**src/rtl/ula_b_ctrl_fsm.sv**
```systemverilog
// ula_b_ctrl_fsm: multicycle control FSM for the shared ALU datapath.
// Optional overflow trap on add/sub/addi enabled by defining OVFL_TRAP_EN.
module ula_b_ctrl_fsm #(
  parameter int MEM_WAIT = 1
) (
  input  logic       clk,
  input  logic       reset,
  input  logic [5:0] opcode,
  input  logic [5:0] funct,
  input  logic       zero,
  input  logic       overflow,
  output logic       pc_write,
  output logic       pc_write_cond,
  output logic       pc_src,
  output logic       ir_write,
  output logic       mem_read,
  output logic       mem_write,
  output logic       i_or_d,
  output logic       reg_write,
  output logic       reg_dst,
  output logic       mem_to_reg,
  output logic       alu_src_a,
  output logic [1:0] alu_src_b,
  output logic [2:0] alu_op,
  output logic [3:0] state_out,
  output logic       exception
);
  typedef enum logic [3:0] {
    START    = 4'd0,
    FETCH    = 4'd1,
    DECODE   = 4'd2,
    EXEC_R   = 4'd3,
    WB_R     = 4'd4,
    EXEC_I   = 4'd5,
    WB_I     = 4'd6,
    MEM_ADDR = 4'd7,
    MEM_RD   = 4'd8,
    MEM_WB   = 4'd9,
    MEM_WR   = 4'd10,
    BRANCH   = 4'd11,
    EXCEPT   = 4'd15
  } state_t;
  localparam logic [2:0] MW = 3'(MEM_WAIT);
  state_t state, nxt;
  logic [2:0] cnt;
  logic last, r_ok, add_sub, trap;
  logic [2:0] r_op;
  logic unused_ok;
  assign unused_ok = ^{zero, overflow};
  assign last = cnt == MW;
  assign add_sub = funct == 6'h20 || funct == 6'h22;
  assign r_op = funct == 6'h20 ? 3'b001 :
                funct == 6'h22 ? 3'b010 :
                funct == 6'h24 ? 3'b011 :
                funct == 6'h25 ? 3'b100 :
                funct == 6'h2A ? 3'b111 : 3'b000;
  assign r_ok = r_op != 3'b000;
`ifdef OVFL_TRAP_EN
  assign trap = overflow;
`else
  assign trap = 1'b0;
`endif
  always_ff @(posedge clk or negedge reset)
    if (!reset) begin
      state <= START;
      cnt   <= 3'd0;
    end else begin
      state <= nxt;
      cnt   <= (nxt == state && (state == FETCH || state == MEM_RD)) ? cnt + 3'd1 : 3'd0;
    end
  always_comb begin
    nxt = EXCEPT;
    case (state)
      START:    nxt = FETCH;
      FETCH:    nxt = last ? DECODE : FETCH;
      DECODE:   nxt = opcode == 6'h00 ? (r_ok ? EXEC_R : EXCEPT) :
                      opcode == 6'h08 ? EXEC_I :
                      (opcode == 6'h23 || opcode == 6'h2B) ? MEM_ADDR :
                      opcode == 6'h04 ? BRANCH : EXCEPT;
      EXEC_R:   nxt = (trap && add_sub) ? EXCEPT : WB_R;
      EXEC_I:   nxt = trap ? EXCEPT : WB_I;
      MEM_ADDR: nxt = opcode == 6'h2B ? MEM_WR : MEM_RD;
      MEM_RD:   nxt = last ? MEM_WB : MEM_RD;
      WB_R, WB_I, MEM_WB, MEM_WR, BRANCH: nxt = FETCH;
      default:  nxt = EXCEPT;
    endcase
  end
  always_comb begin
    pc_write      = 1'b0;
    pc_write_cond = 1'b0;
    pc_src        = 1'b0;
    ir_write      = 1'b0;
    mem_read      = 1'b0;
    mem_write     = 1'b0;
    i_or_d        = 1'b0;
    reg_write     = 1'b0;
    reg_dst       = 1'b0;
    mem_to_reg    = 1'b0;
    alu_src_a     = 1'b0;
    alu_src_b     = 2'b00;
    alu_op        = 3'b000;
    exception     = 1'b0;
    case (state)
      FETCH: begin
        mem_read  = 1'b1;
        ir_write  = last;
        pc_write  = last;
        alu_src_b = last ? 2'b11 : 2'b00;
        alu_op    = last ? 3'b001 : 3'b000;
      end
      DECODE: begin
        alu_src_b = 2'b10;
        alu_op    = 3'b001;
      end
      EXEC_R: begin
        alu_src_a = 1'b1;
        alu_op    = r_op;
      end
      WB_R: begin
        reg_write = 1'b1;
        reg_dst   = 1'b1;
      end
      EXEC_I, MEM_ADDR: begin
        alu_src_a = 1'b1;
        alu_src_b = 2'b01;
        alu_op    = 3'b001;
      end
      WB_I: reg_write = 1'b1;
      MEM_RD: begin
        mem_read = 1'b1;
        i_or_d   = 1'b1;
      end
      MEM_WB: begin
        reg_write  = 1'b1;
        mem_to_reg = 1'b1;
      end
      MEM_WR: begin
        mem_write = 1'b1;
        i_or_d    = 1'b1;
      end
      BRANCH: begin
        alu_src_a     = 1'b1;
        alu_op        = 3'b010;
        pc_write_cond = 1'b1;
        pc_src        = 1'b1;
      end
      EXCEPT: exception = 1'b1;
      default: ;
    endcase
  end
  assign state_out = state;
endmodule

```
**config.mk**
```make
export PLATFORM = asap7
export DESIGN_NAME = ula_b_ctrl_fsm
export DESIGN_NICKNAME = d
export VERILOG_FILES = /design/src/rtl/ula_b_ctrl_fsm.sv
export SDC_FILE = /design/constraint.sdc
export NUM_CORES = 1
export LEC_CHECK = 0
export BUFFER_PORTS_ARGS = -buffer_cell BUFx2_ASAP7_75t_R
export CAP_MARGIN = 20
export CELL_PAD_IN_SITES_DETAIL_PLACEMENT = 1
export CELL_PAD_IN_SITES_GLOBAL_PLACEMENT = 1
export CORE_UTILIZATION = 35
export CORNER = BC
export CTS_BUF_LIST = BUFx4_ASAP7_75t_R BUFx8_ASAP7_75t_R BUFx16f_ASAP7_75t_R
export DETAILED_ROUTE_END_ITERATION = 10
export PLACE_DENSITY = 0.88
export SLEW_MARGIN = 20
export SYNTH_ARGS = -nofsm -noshare
export SYNTH_HDL_FRONTEND = slang
export SYNTH_SLANG_ARGS = --single-unit
```
**constraint.sdc**
```tcl
# times in ps, capacitances in fF
create_clock -name clk -period 170 [get_ports clk]
set_input_delay 8.5 -clock clk [delete_from_list [all_inputs] [get_ports clk]]
set_output_delay 8.5 -clock clk [all_outputs]
set_load 5 [all_outputs]
```
======== After elaboration in Yosys (flattened, before gate mapping) ========
Cells that the tools add are included.
Widths: inputs -> output; s select.
word-level totals
  bits in registers ....................... 7
  bits in latches ......................... 0
  bits in writable memories ............... 0
  bits in read-only memories .............. 0
  input port bits ......................... 16
  output and inout bits ................... 21
  word-level logic and storage cells ...... 68
  memories kept ........................... 0
cells by class
  add/subtract/negate cells ............... 1
  multipliers ............................. 0
  divide/modulo/power cells ............... 0
  $lt $le $gt $ge ......................... 0
  equality and inequality tests ........... 23
  shift-type cells ........................ 0
  multiplexer cells ....................... 29
  bitwise gates (word level) .............. 0
  reduce and logical (&&, ||, !) cells .... 13
operators with widths
  kind                 number
  $eq 6x6->1 const B   7
  $pmux 4 s7           1
  $mux 3               7
  $eq 4x4->1 const B   5
  $eq 4x3->1 const B   4
  $mux 4               4
  $mux 1               12
  $pmux 3 s4           1
  $eq 4x2->1 const B   2
  $eq 6x3->1 const B   1
  $eq 6x4->1 const B   1
  $logic_not 6->1      1
  $mux 2               3
  $pmux 2 s3           1
  $reduce_or 2->1      3
  $reduce_or 3->1      2
  $reduce_or 6->1      1
  $eq 4x1->1 const B   1
  $eq 4x4->1           1
  $logic_not 4->1      1
  $reduce_or 4->1      1
  $add 3x1->3 const B  1
  $eq 3x1->1 const B   1
  $reduce_bool 3->1    1
  other kinds (2)      3

======== Logic depth before layout (Yosys ltp) ========
Gate-level depths: netlist of the first run.
  depth in word-level cells ............... 13
  depth in mapped cells ................... 5
  mapped depth without buffers ............ 4

======== Worst setup path before layout of the first run ========
Ideal clock, no wire load.
  path type ............................... reg2out
  from .................................... register state[3] (netlist: state_out[3])
  to ...................................... output reg_write
  data arrival time ....................... 152.5 ps
  required time ........................... 161.5 ps
  slack ................................... 9.0 ps
  stages on the path, launching flop included .. 5
  buffers on the path ..................... 1
  cell sequence ........................... DFFASRHQNx1 BUFx3 INVx2 AND3x1 AO21x1
on the way
  word-level cells in the longest chain between the ends .. 3
  elaborated cells between the ends (all ways) .. 5
  those cells by class .................... eq/ne (3); mux (1); reduce/logical (1)
ends and longest elaborated chain
  item                                      RTL line  text
  from (decl)                               44        state_t state, nxt;
  from (signal assigned)                    68        state <= nxt;
  $eq 4x3->1 or $eq 4x4->1 (tied branches)  103       case (state)
  $reduce_or 3->1 (no line) *               --
  $mux 1 *                                  103
  to (decl)                                 19        output logic reg_write,
Every way passes the cells marked *; elsewhere a longest branch is shown, timed or not.

======== Final worst setup path of the first run ========
  from .................................... register state[1] (netlist: state_out[1])
  to ...................................... output alu_op[0]
on the way
  word-level cells in the longest chain between the ends .. 3
  elaborated cells between the ends (all ways) .. 8
  those cells by class .................... eq/ne (6); mux (1); reduce/logical (1)
ends and longest elaborated chain
  item                                      RTL line  text
  $eq 4x3->1 or $eq 4x2->1 (tied branches)  103
  $reduce_or 3->1 (no line)                 --
  $pmux 3 s4 *                              103
  to (decl)                                 24        output logic [2:0] alu_op,
Marked as above.

==> results of run 1 <==
[state kept, by name (all words and copies together), names as in the netlist]
name	cells
cnt	3
state_out	4
[area by class of cell]
type | count | area (µm²)
clock buffer | 4 | 0.408
multi-input combinational | 68 | 7.12
tap | 40 | 1.17
sequential | 7 | 2.65
timing repair buffer | 63 | 6.04
tie | 7 | 0.306
inverter | 15 | 0.875
fill | 242 | 11.2
[cell families (layout without fill, tap and decap cells)]
logic type | count (synthesis) | count (layout) | synth area share [%]
XOR/XNOR | 2 | 2 | 2.95
AO/OA/AOI/OAI | 22 | 22 | 21.6
other | 1 | 7 | 0.403
buffers and inverters | 21 | 82 | 12.9
flip-flops | 7 | 7 | 24.4
AND/OR/NAND/NOR | 44 | 44 | 37.7
[power breakdown]
| part | internal (mW) | leakage (nW) | total, mW | switching [mW] |
|---|---|---|---|---|
| sequential | 0.0877 | 0.769 | 0.115 | 0.0269 |
| clock | 0.0556 | 0.304 | 0.0785 | 0.0229 |
| combinational | 0.459 | 11.3 | 0.859 | 0.400 |
| total | 0.603 | 12.4 | 1.05 | 0.450 |
[metrics by stage]
stage,hold WS [ps],setup WS (ps)
2_1_floorplan,-8.40,8.96
3_3_place_gp,13.9,10.5
3_5_place_dp,13.9,9.82
4_1_cts,5.32,-21.8
5_1_grt,6.96,-29.1
6_report,6.02,-26.5
[path summary, 6_finish.rpt]
path | cells past startpoint | slack [ps] | start | endpoint
setup / recovery | 6 | -27 | state_out[1] | alu_op[0]
hold / removal | 4 | 6 | reset | state_out[1]
setup reg to reg | 6 | -5 | state_out[0] | cnt[2]
hold reg to reg | 2 | 60 | cnt[0] | cnt[0]
max in group asynchronous | 4 | 153 | reset | cnt[1]
min in group clk | 4 | 16 | opcode[3] | state_out[1]
[cell usage in the layout (no fill, tap or decap)]
master / Yosys / layout
XOR2x2: 2 / 2
OR2x2: 3 / 3
OR5x1: 3 / 3
INVx8: 1 / 1
AND4x1: 4 / 4
AND3x4: 0 / 1
DFFASRHQNx1: 7 / 7
OA22x2: 1 / 1
AO32x2: 1 / 1
AND3x1: 11 / 10
BUFx4: 0 / 4
AND2x4: 1 / 4
NOR2x2: 0 / 1
OR4x1: 2 / 2
INVx4: 0 / 2
NOR2x1: 7 / 6
OR3x1: 6 / 6
AO21x1: 7 / 7
BUFx6f: 2 / 14
BUFx3: 2 / 26
BUFx2: 2 / 22
TIEHIx1: 1 / 7
OA211x2: 2 / 2
INVx2: 2 / 2
INVx1: 12 / 10
BUFx4f: 0 / 1
OAI21x1: 2 / 2
AND3x2: 1 / 1
OA21x2: 7 / 7
AO32x1: 1 / 1
AO221x2: 1 / 1
NAND2x1: 1 / 1
AND2x2: 5 / 2
[timing repair]
action,in CTS,in global routing
pin swaps,4,3
setup buffers,13,7
gates resized for setup,28,21
hold buffers,3,0
endpoints found under the hold margin,7,0
setup endpoints to repair,15,19
[per-layer routing]
layer | GRT usage [%] | vias up | part of all wire (%) | wire length (µm)
M7 | 0 | - | 0 | 0
M6 | 0 | 0 | 0 | 0
M5 | 2.26 | 0 | 1.9 | 7
M4 | 2.85 | 9 | 9.6 | 35
M3 | 14.9 | 71 | 51 | 186
M2 | 13.6 | 621 | 37 | 134
M1 | - | 465 | - | -
[tightest hold or removal path, cell delays in order]
cell and delay (ps):
BUFx2 10, BUFx2 12, BUFx2 12, BUFx2 19
==> metrics.txt, run 1 <==
Max Slew Vio Count=0; Synth cell types=28; per-cell routed wire length=1.78 µm; CP Data Required Time=162 ps; Peak VDD IR=27.0 mV; PnR worst setup slack=-26.5 ps; Synth top area share=24.4%; Die X=7.57 µm; HP Class=in2async; maximum clock rate=5090 MHz; Yosys reg bits=7; CP Class=reg2out; Mapped Cells=97; core box area=29.7 µm²; synth warn=1; DRC Markers=0; Site Rows=20; top cells by area, synth=DFFASRHQNx1 (24%), AND3x1 (8.9%), OA21x2 (6.6%); final hold vios=0; synthesized area per cell=0.112 µm²; RSZ-0062 raised after global routing=yes; DR vias/cell=5.72; clk_skew=0.907 ps; clk root buf=BUFx4; # port buffers=34; Startpoint Class=flop; Critical Path AT=188 ps; CP delay by family, top=compound AO/OA/AOI/OAI gates; H-tree level count=1; Cell Chain, Critical Path=BUFx6f, INVx8, AND3x2, AO32x2, AO221x2, BUFx6f; die extent in y=7.57 µm; first-pass GRT wire length=520 µm; Leakage=12.4 nW; TritonCTS clock tree=done; 1st-iter DRT viols=23; Largest stage delay, worst path=44 ps; Final Wtd Congestion=0.506; sum of negative setup slack=-175 ps; Crit-path slowest cell=DFFASRHQNx1; Total GRT Usage=6.93%; DP Area=14.8 µm²; Async S/R FF share, synth=100%; post-route antenna net violation count=0; clk slew on worst S/H paths=9 ps; initial cell density of the core=36.5%; number of global-route vias before repair=1177; post-synthesis sequential area ratio=24.4%; wirelength, routed=363 µm; # IOs=37; count leader, synth=INVx1; Least-Margin Pin Slew=36.7 ps; most frequent CP cell=BUFx6f; synthesis-to-layout area growth=70.9%; Cell Area, Synth=10.9 µm²; fin crit share=116%; cts bufs inserted=3; full die area=57.3 µm²; Synth area leader=DFFASRHQNx1; Placed Cells=178; failing checks=setup timing; Diodes inserted=0; fin crit period=197 ps; slew margin rel.=88.5%; list of most frequent post-synthesis cells=INVx1 (12), AND3x1 (11); final core occ=62.4%; Clock Latency Late Sink=34 ps; Final Instance Area=18.6 µm²; clock buffer depth=2; Post-DP HPWL=237 µm; largest net degree at the start of global routing=8; total grt overflow=0; share of layout cells above drive strength 1=59.8%; Tot Pwr=1.05 mW; outcome=finished, violations left; Critical path buffers and inverters=3; via count=1166; final net count=181; clock sinks=7; max-cap violations=0; CP Capture Type=output port; CP Max Fanout=5; Non-Filler Instances=204; DR pass1 iterations=2; power per cell area=56700 mW/mm²; # setup viols final=16; top_reg_cell synth=DFFASRHQNx1
(Power assumes the default switching activity.)
==> run 2: changes to the inputs <==
--- a/config.mk
+++ b/config.mk
@@ -7,9 +7,7 @@
 export LEC_CHECK = 0
 export BUFFER_PORTS_ARGS = -buffer_cell BUFx2_ASAP7_75t_R
 export CAP_MARGIN = 20
-export CELL_PAD_IN_SITES_DETAIL_PLACEMENT = 1
-export CELL_PAD_IN_SITES_GLOBAL_PLACEMENT = 1
-export CORE_UTILIZATION = 35
+export CORE_UTILIZATION = 48
 export CORNER = BC
 export CTS_BUF_LIST = BUFx4_ASAP7_75t_R BUFx8_ASAP7_75t_R BUFx16f_ASAP7_75t_R
 export DETAILED_ROUTE_END_ITERATION = 10
==> metrics.txt, run 2 (synthesis results as in run 1) <==
power per cell area=55000 mW/mm²; first-pass GRT wire length=448 µm; Total GRT Usage=7.83%; slew margin rel.=88.9%; commonest non-fill, non-tap cell in the layout=BUFx2; # port buffers=34; Max Slew Vio Count=0; initial cell density of the core=50.4%; WL M2=96 µm; TritonCTS clock tree=done; Cell Chain, Critical Path=BUFx6f, INVx8, AND3x2, AO32x2, AO221x2, BUFx6f; reg2reg setup slack=3 ps; Startpoint Class=flop; max-cap violations=0; RSZ-0062 raised after global routing=yes; synthesis-to-layout area growth=58.9%; Placed Cells=171; full die area=45.7 µm²; Peak VDD IR=21.6 mV; final core occ=80.1%; maximum clock rate=5140 MHz; outcome=finished, violations left; per-cell routed wire length=1.57 µm; core box area=21.6 µm²; CP Class=reg2out; H-tree level count=1; failing checks=setup timing; Post-DP HPWL=214 µm; commonest non-fill, non-tap cells in the layout=BUFx2 (29), BUFx3 (14), BUFx6f (11); Crit-path slowest cell=DFFASRHQNx1; clk slew on worst S/H paths=9 ps; clock sinks=7; clock buffer depth=2; M4 routed WL=36 µm; die extent in y=6.76 µm; Least-Margin Pin Slew=35.4 ps; DP Area=14.6 µm²; post-route antenna net violation count=0; # setup viols final=11; PnR worst setup slack=-24.6 ps; cts bufs inserted=3; CP Max Fanout=5; DRC Markers=0; share of layout cells above drive strength 1=58.1%; Die X=6.76 µm; Site Rows=17; clk_skew=0.868 ps; length of routed M3 wiring=157 µm; Non-Filler Instances=189; fin crit period=195 ps; DR vias/cell=6.10; max reg flops=4; CP Data Required Time=162 ps; 1st-iter DRT viols=5; Leakage=11.4 nW; fin crit share=114%; Final Instance Area=17.3 µm²; # IOs=37; CP Capture Type=output port; Largest stage delay, worst path=41 ps; number of global-route vias before repair=1082; Diodes inserted=0; most frequent CP cell=BUFx6f; Final Wtd Congestion=0.483; Critical Path AT=186 ps; HP Class=in2async; largest net degree at the start of global routing=11; wirelength, routed=297 µm; via count=1152; Clock Latency Late Sink=34 ps; clk root buf=BUFx4; final hold vios=0; DR pass1 iterations=2; final net count=172; total grt overflow=0
[run 2: cell type report]
class                      instances  area [µm²]
fill                              90        4.30
clock buffer                       4       0.408
tap                               34       0.991
multi-input combinational         68        7.07
tie                                7       0.306
sequential                         7        2.65
timing repair buffer              54        4.94
inverter                          15       0.889
[run 2: through the flow]
step	TNS (ps)	hold slack (ps)	power (mW)	setup WS, ps
after floorplan	0	-8.40	0.587	8.96
after global placement	0	12.9	0.700	8.48
after detailed placement	0	13.3	0.705	6.81
after CTS	-83.7	5.29	0.882	-21.6
after global routing	-137	6.79	0.974	-27.7
final	-88.1	5.32	0.950	-24.6
[run 2: critical path, delay by kind of cell, from the launching register on]
kind | cells | cell delay [ps]
compound gates | 2 | 54
flops | 1 | 41
buf+inv | 3 | 38
simple gates | 1 | 15
[run 2: what timing repair did]
action,in CTS,in global routing
resized for setup,23,15
pin swaps,2,3
setup buffers,7,4
hold buffers,3,0
setup endpoints to repair,15,16
hold endpoints to repair,7,0
cloned,0,0
[run 2: routing by layer]
metal	vias up	global-route usage, %	part of all wire, %
M1	447	-	-
M2	616	15.4	32
M3	77	17.4	53
M4	12	3.27	12
M5	0	1.77	2.4
M6	0	0	0
M7	-	0	0
[run 2: report_power, final]
group	switching, mW	total, mW	leakage (nW)	internal, mW
combinational	0.377	0.763	10.3	0.386
sequential	0.0228	0.111	0.769	0.0877
clock	0.0203	0.0759	0.304	0.0556
[run 2: path summary, 6_finish.rpt]
kind	start	endpoint	depth (start not counted)
max in group asynchronous	reset	cnt[2]	4
min reg2reg	cnt[0]	cnt[0]	2
max reg2reg	state_out[3]	state_out[3]	7
min in group clk	opcode[3]	state_out[1]	4
min	reset	state_out[3]	4
max	state_out[1]	alu_op[0]	6
==> run 3: changes to the inputs <==
--- a/config.mk
+++ b/config.mk
@@ -7,11 +7,11 @@
 export LEC_CHECK = 0
 export BUFFER_PORTS_ARGS = -buffer_cell BUFx2_ASAP7_75t_R
 export CAP_MARGIN = 20
-export CORE_UTILIZATION = 48
+export CORE_UTILIZATION = 43
 export CORNER = BC
 export CTS_BUF_LIST = BUFx4_ASAP7_75t_R BUFx8_ASAP7_75t_R BUFx16f_ASAP7_75t_R
 export DETAILED_ROUTE_END_ITERATION = 10
-export PLACE_DENSITY = 0.88
+export PLACE_DENSITY = 0.84
 export SLEW_MARGIN = 20
 export SYNTH_ARGS = -nofsm -noshare
 export SYNTH_HDL_FRONTEND = slang
==> constraint.sdc (replaced) <==
# times in ps, capacitances in fF
create_clock -name clk -period 156 [get_ports clk]
set_input_delay 7.8 -clock clk [delete_from_list [all_inputs] [get_ports clk]]
set_output_delay 7.8 -clock clk [all_outputs]
set_load 5 [all_outputs]
==> metrics.txt, run 3 (synthesis results as in run 1) <==
Seq pwr share=9.1%; DRC Markers=0; total grt overflow=0; 1st-iter DRT viols=40; largest net degree at the start of global routing=8; Logic pwr share=85.2%; DR vias/cell=6.08; PnR worst setup slack=-37.0 ps; Least-Margin Pin Slew=36.3 ps; per-cell routed wire length=1.96 µm; power per cell area=63600 mW/mm²; clk_skew=1.11 ps; Site Rows=18; cts bufs inserted=3; DR pass1 iterations=3; clk root buf=BUFx4; DP Area=15.5 µm²; number of global-route vias before repair=1180; CP Max Fanout=5; core box area=24.1 µm²; Critical Path AT=185 ps; switching part of the total power=41.7%; Peak VDD IR=30.8 mV; slew margin rel.=88.7%; clock sinks=7; final net count=196; first-pass GRT wire length=581 µm; clock buffer depth=2; pre-CTS WS=-0.428 ps; H-tree level count=1; CP Data Required Time=148 ps; die extent in y=7.03 µm; Max Slew Vio Count=0; commonest non-fill, non-tap cells in the layout=BUFx3 (35), BUFx6f (24), BUFx2 (17); # port buffers=34; max-cap violations=0; WL M2=139 µm; TritonCTS clock tree=done; CP Capture Type=output port; synthesis-to-layout area growth=92.9%; Final Instance Area=21.0 µm²; clock group share of total power=5.7%; length of routed M3 wiring=225 µm; commonest non-fill, non-tap cell in the layout=BUFx3; Tot Pwr=1.33 mW; post-route antenna net violation count=0; CP Class=reg2out; most frequent CP cell=BUFx6f; Die X=7.03 µm; initial cell density of the core=45.0%; via count=1308; M4 routed WL=49 µm; Post-DP HPWL=223 µm; # setup viols final=25; Clock Latency Late Sink=35 ps; fin crit period=193 ps; maximum clock rate=5180 MHz; Leakage=15.0 nW; Crit-path slowest cell=DFFASRHQNx1; share of layout cells above drive strength 1=66.5%; final hold vios=0; Largest stage delay, worst path=42 ps; max reg flops=4; Cell Chain, Critical Path=BUFx6f, BUFx4f, NOR2x2, AND3x1, AO221x2, BUFx6f; full die area=49.4 µm²; Total GRT Usage=9.26%; HP Class=in2async; Final Wtd Congestion=0.512; wirelength, routed=422 µm; Int Pwr=0.777 mW; failing checks=setup timing; # IOs=37; clk slew on worst S/H paths=10 ps; outcome=finished, violations left; RSZ-0062 raised after global routing=yes; Diodes inserted=0; CP delay by family, top=buffers and inverters; fin crit share=124%; Critical path buffers and inverters=3; Switch Pwr=0.555 mW; Startpoint Class=flop
run 3: cell types whose count changed in the layout (fill, tap and decap cells not counted), sizes merged:
cell  before  now
BUF       58   81
INV       15   16
run 3: power groups by stage:
stage               logic (mW)  registers (mW)  clock network, mW
floorplan                0.523           0.118                  0
global placement         0.705           0.127                  0
detailed placement       0.709           0.127                  0
CTS                       1.01           0.118             0.0745
global route              1.16           0.122             0.0796
finish                    1.13           0.121             0.0764
run 3: path summary, 6_finish.rpt:
kind	end	startpoint	cells after the start	slack, ps
max in group asynchronous	state_out[0]	reset	4	140
setup reg to reg	state_out[2]	state_out[1]	8	-25
setup / recovery	alu_op[0]	state_out[1]	6	-37
hold reg to reg	cnt[0]	cnt[0]	2	63
min in group clk	state_out[1]	opcode[3]	4	13
hold / removal	state_out[2]	reset	4	4
run 3: per-layer routing:
| metal | GRT usage (%) | part of all wire, % | vias up |
|---|---|---|---|
| M7 | 0 | 0 | - |
| M6 | 0 | 0 | 0 |
| M5 | 2.15 | 1.9 | 0 |
| M4 | 3.79 | 12 | 11 |
| M3 | 21.1 | 53 | 102 |
| M2 | 17.8 | 33 | 700 |
| M1 | - | - | 495 |
run 3: worst reg2reg max path, stage delays in order, from the launching register on:
cell and delay, ps:
DFFASRHQNx1 42, BUFx6f 17, BUFx4f 16, BUFx3 13, BUFx3 13, BUFx3 14
AND3x1 22, OR3x1 15, OA21x2 16
run 3: cell type report:
cell class / instances / area (µm²)
fillers: 98 / 3.19
clock buffers: 3 / 0.306
flip-flops and latches: 7 / 2.65
clock inverters: 1 / 0.0583
repair buffers: 78 / 8.03
tie cells: 7 / 0.306
well taps: 36 / 1.05
inverters: 15 / 0.904
multi-input cells: 68 / 7.64
run 3: repair_timing:
| action | CTS | global route |
|---|---|---|
| hold endpoints to repair | 7 | 0 |
| pin swaps | 14 | 6 |
| hold buffers | 3 | 0 |
| setup endpoints to repair | 18 | 25 |
| resized for setup | 68 | 12 |
| setup buffers | 20 | 8 |
run 3: metrics by stage:
step	hold slack (ps)	util [%]	cells	TNS (ps)
finish	3.96	86.8	215	-575
global placement	13.2	64.1	181	-0.124
detailed placement	13.2	64.1	181	-0.428
global route	5.68	86.8	215	-657
CTS	3.35	82.5	207	-407
floorplan	-9.10	-	103	-3.28
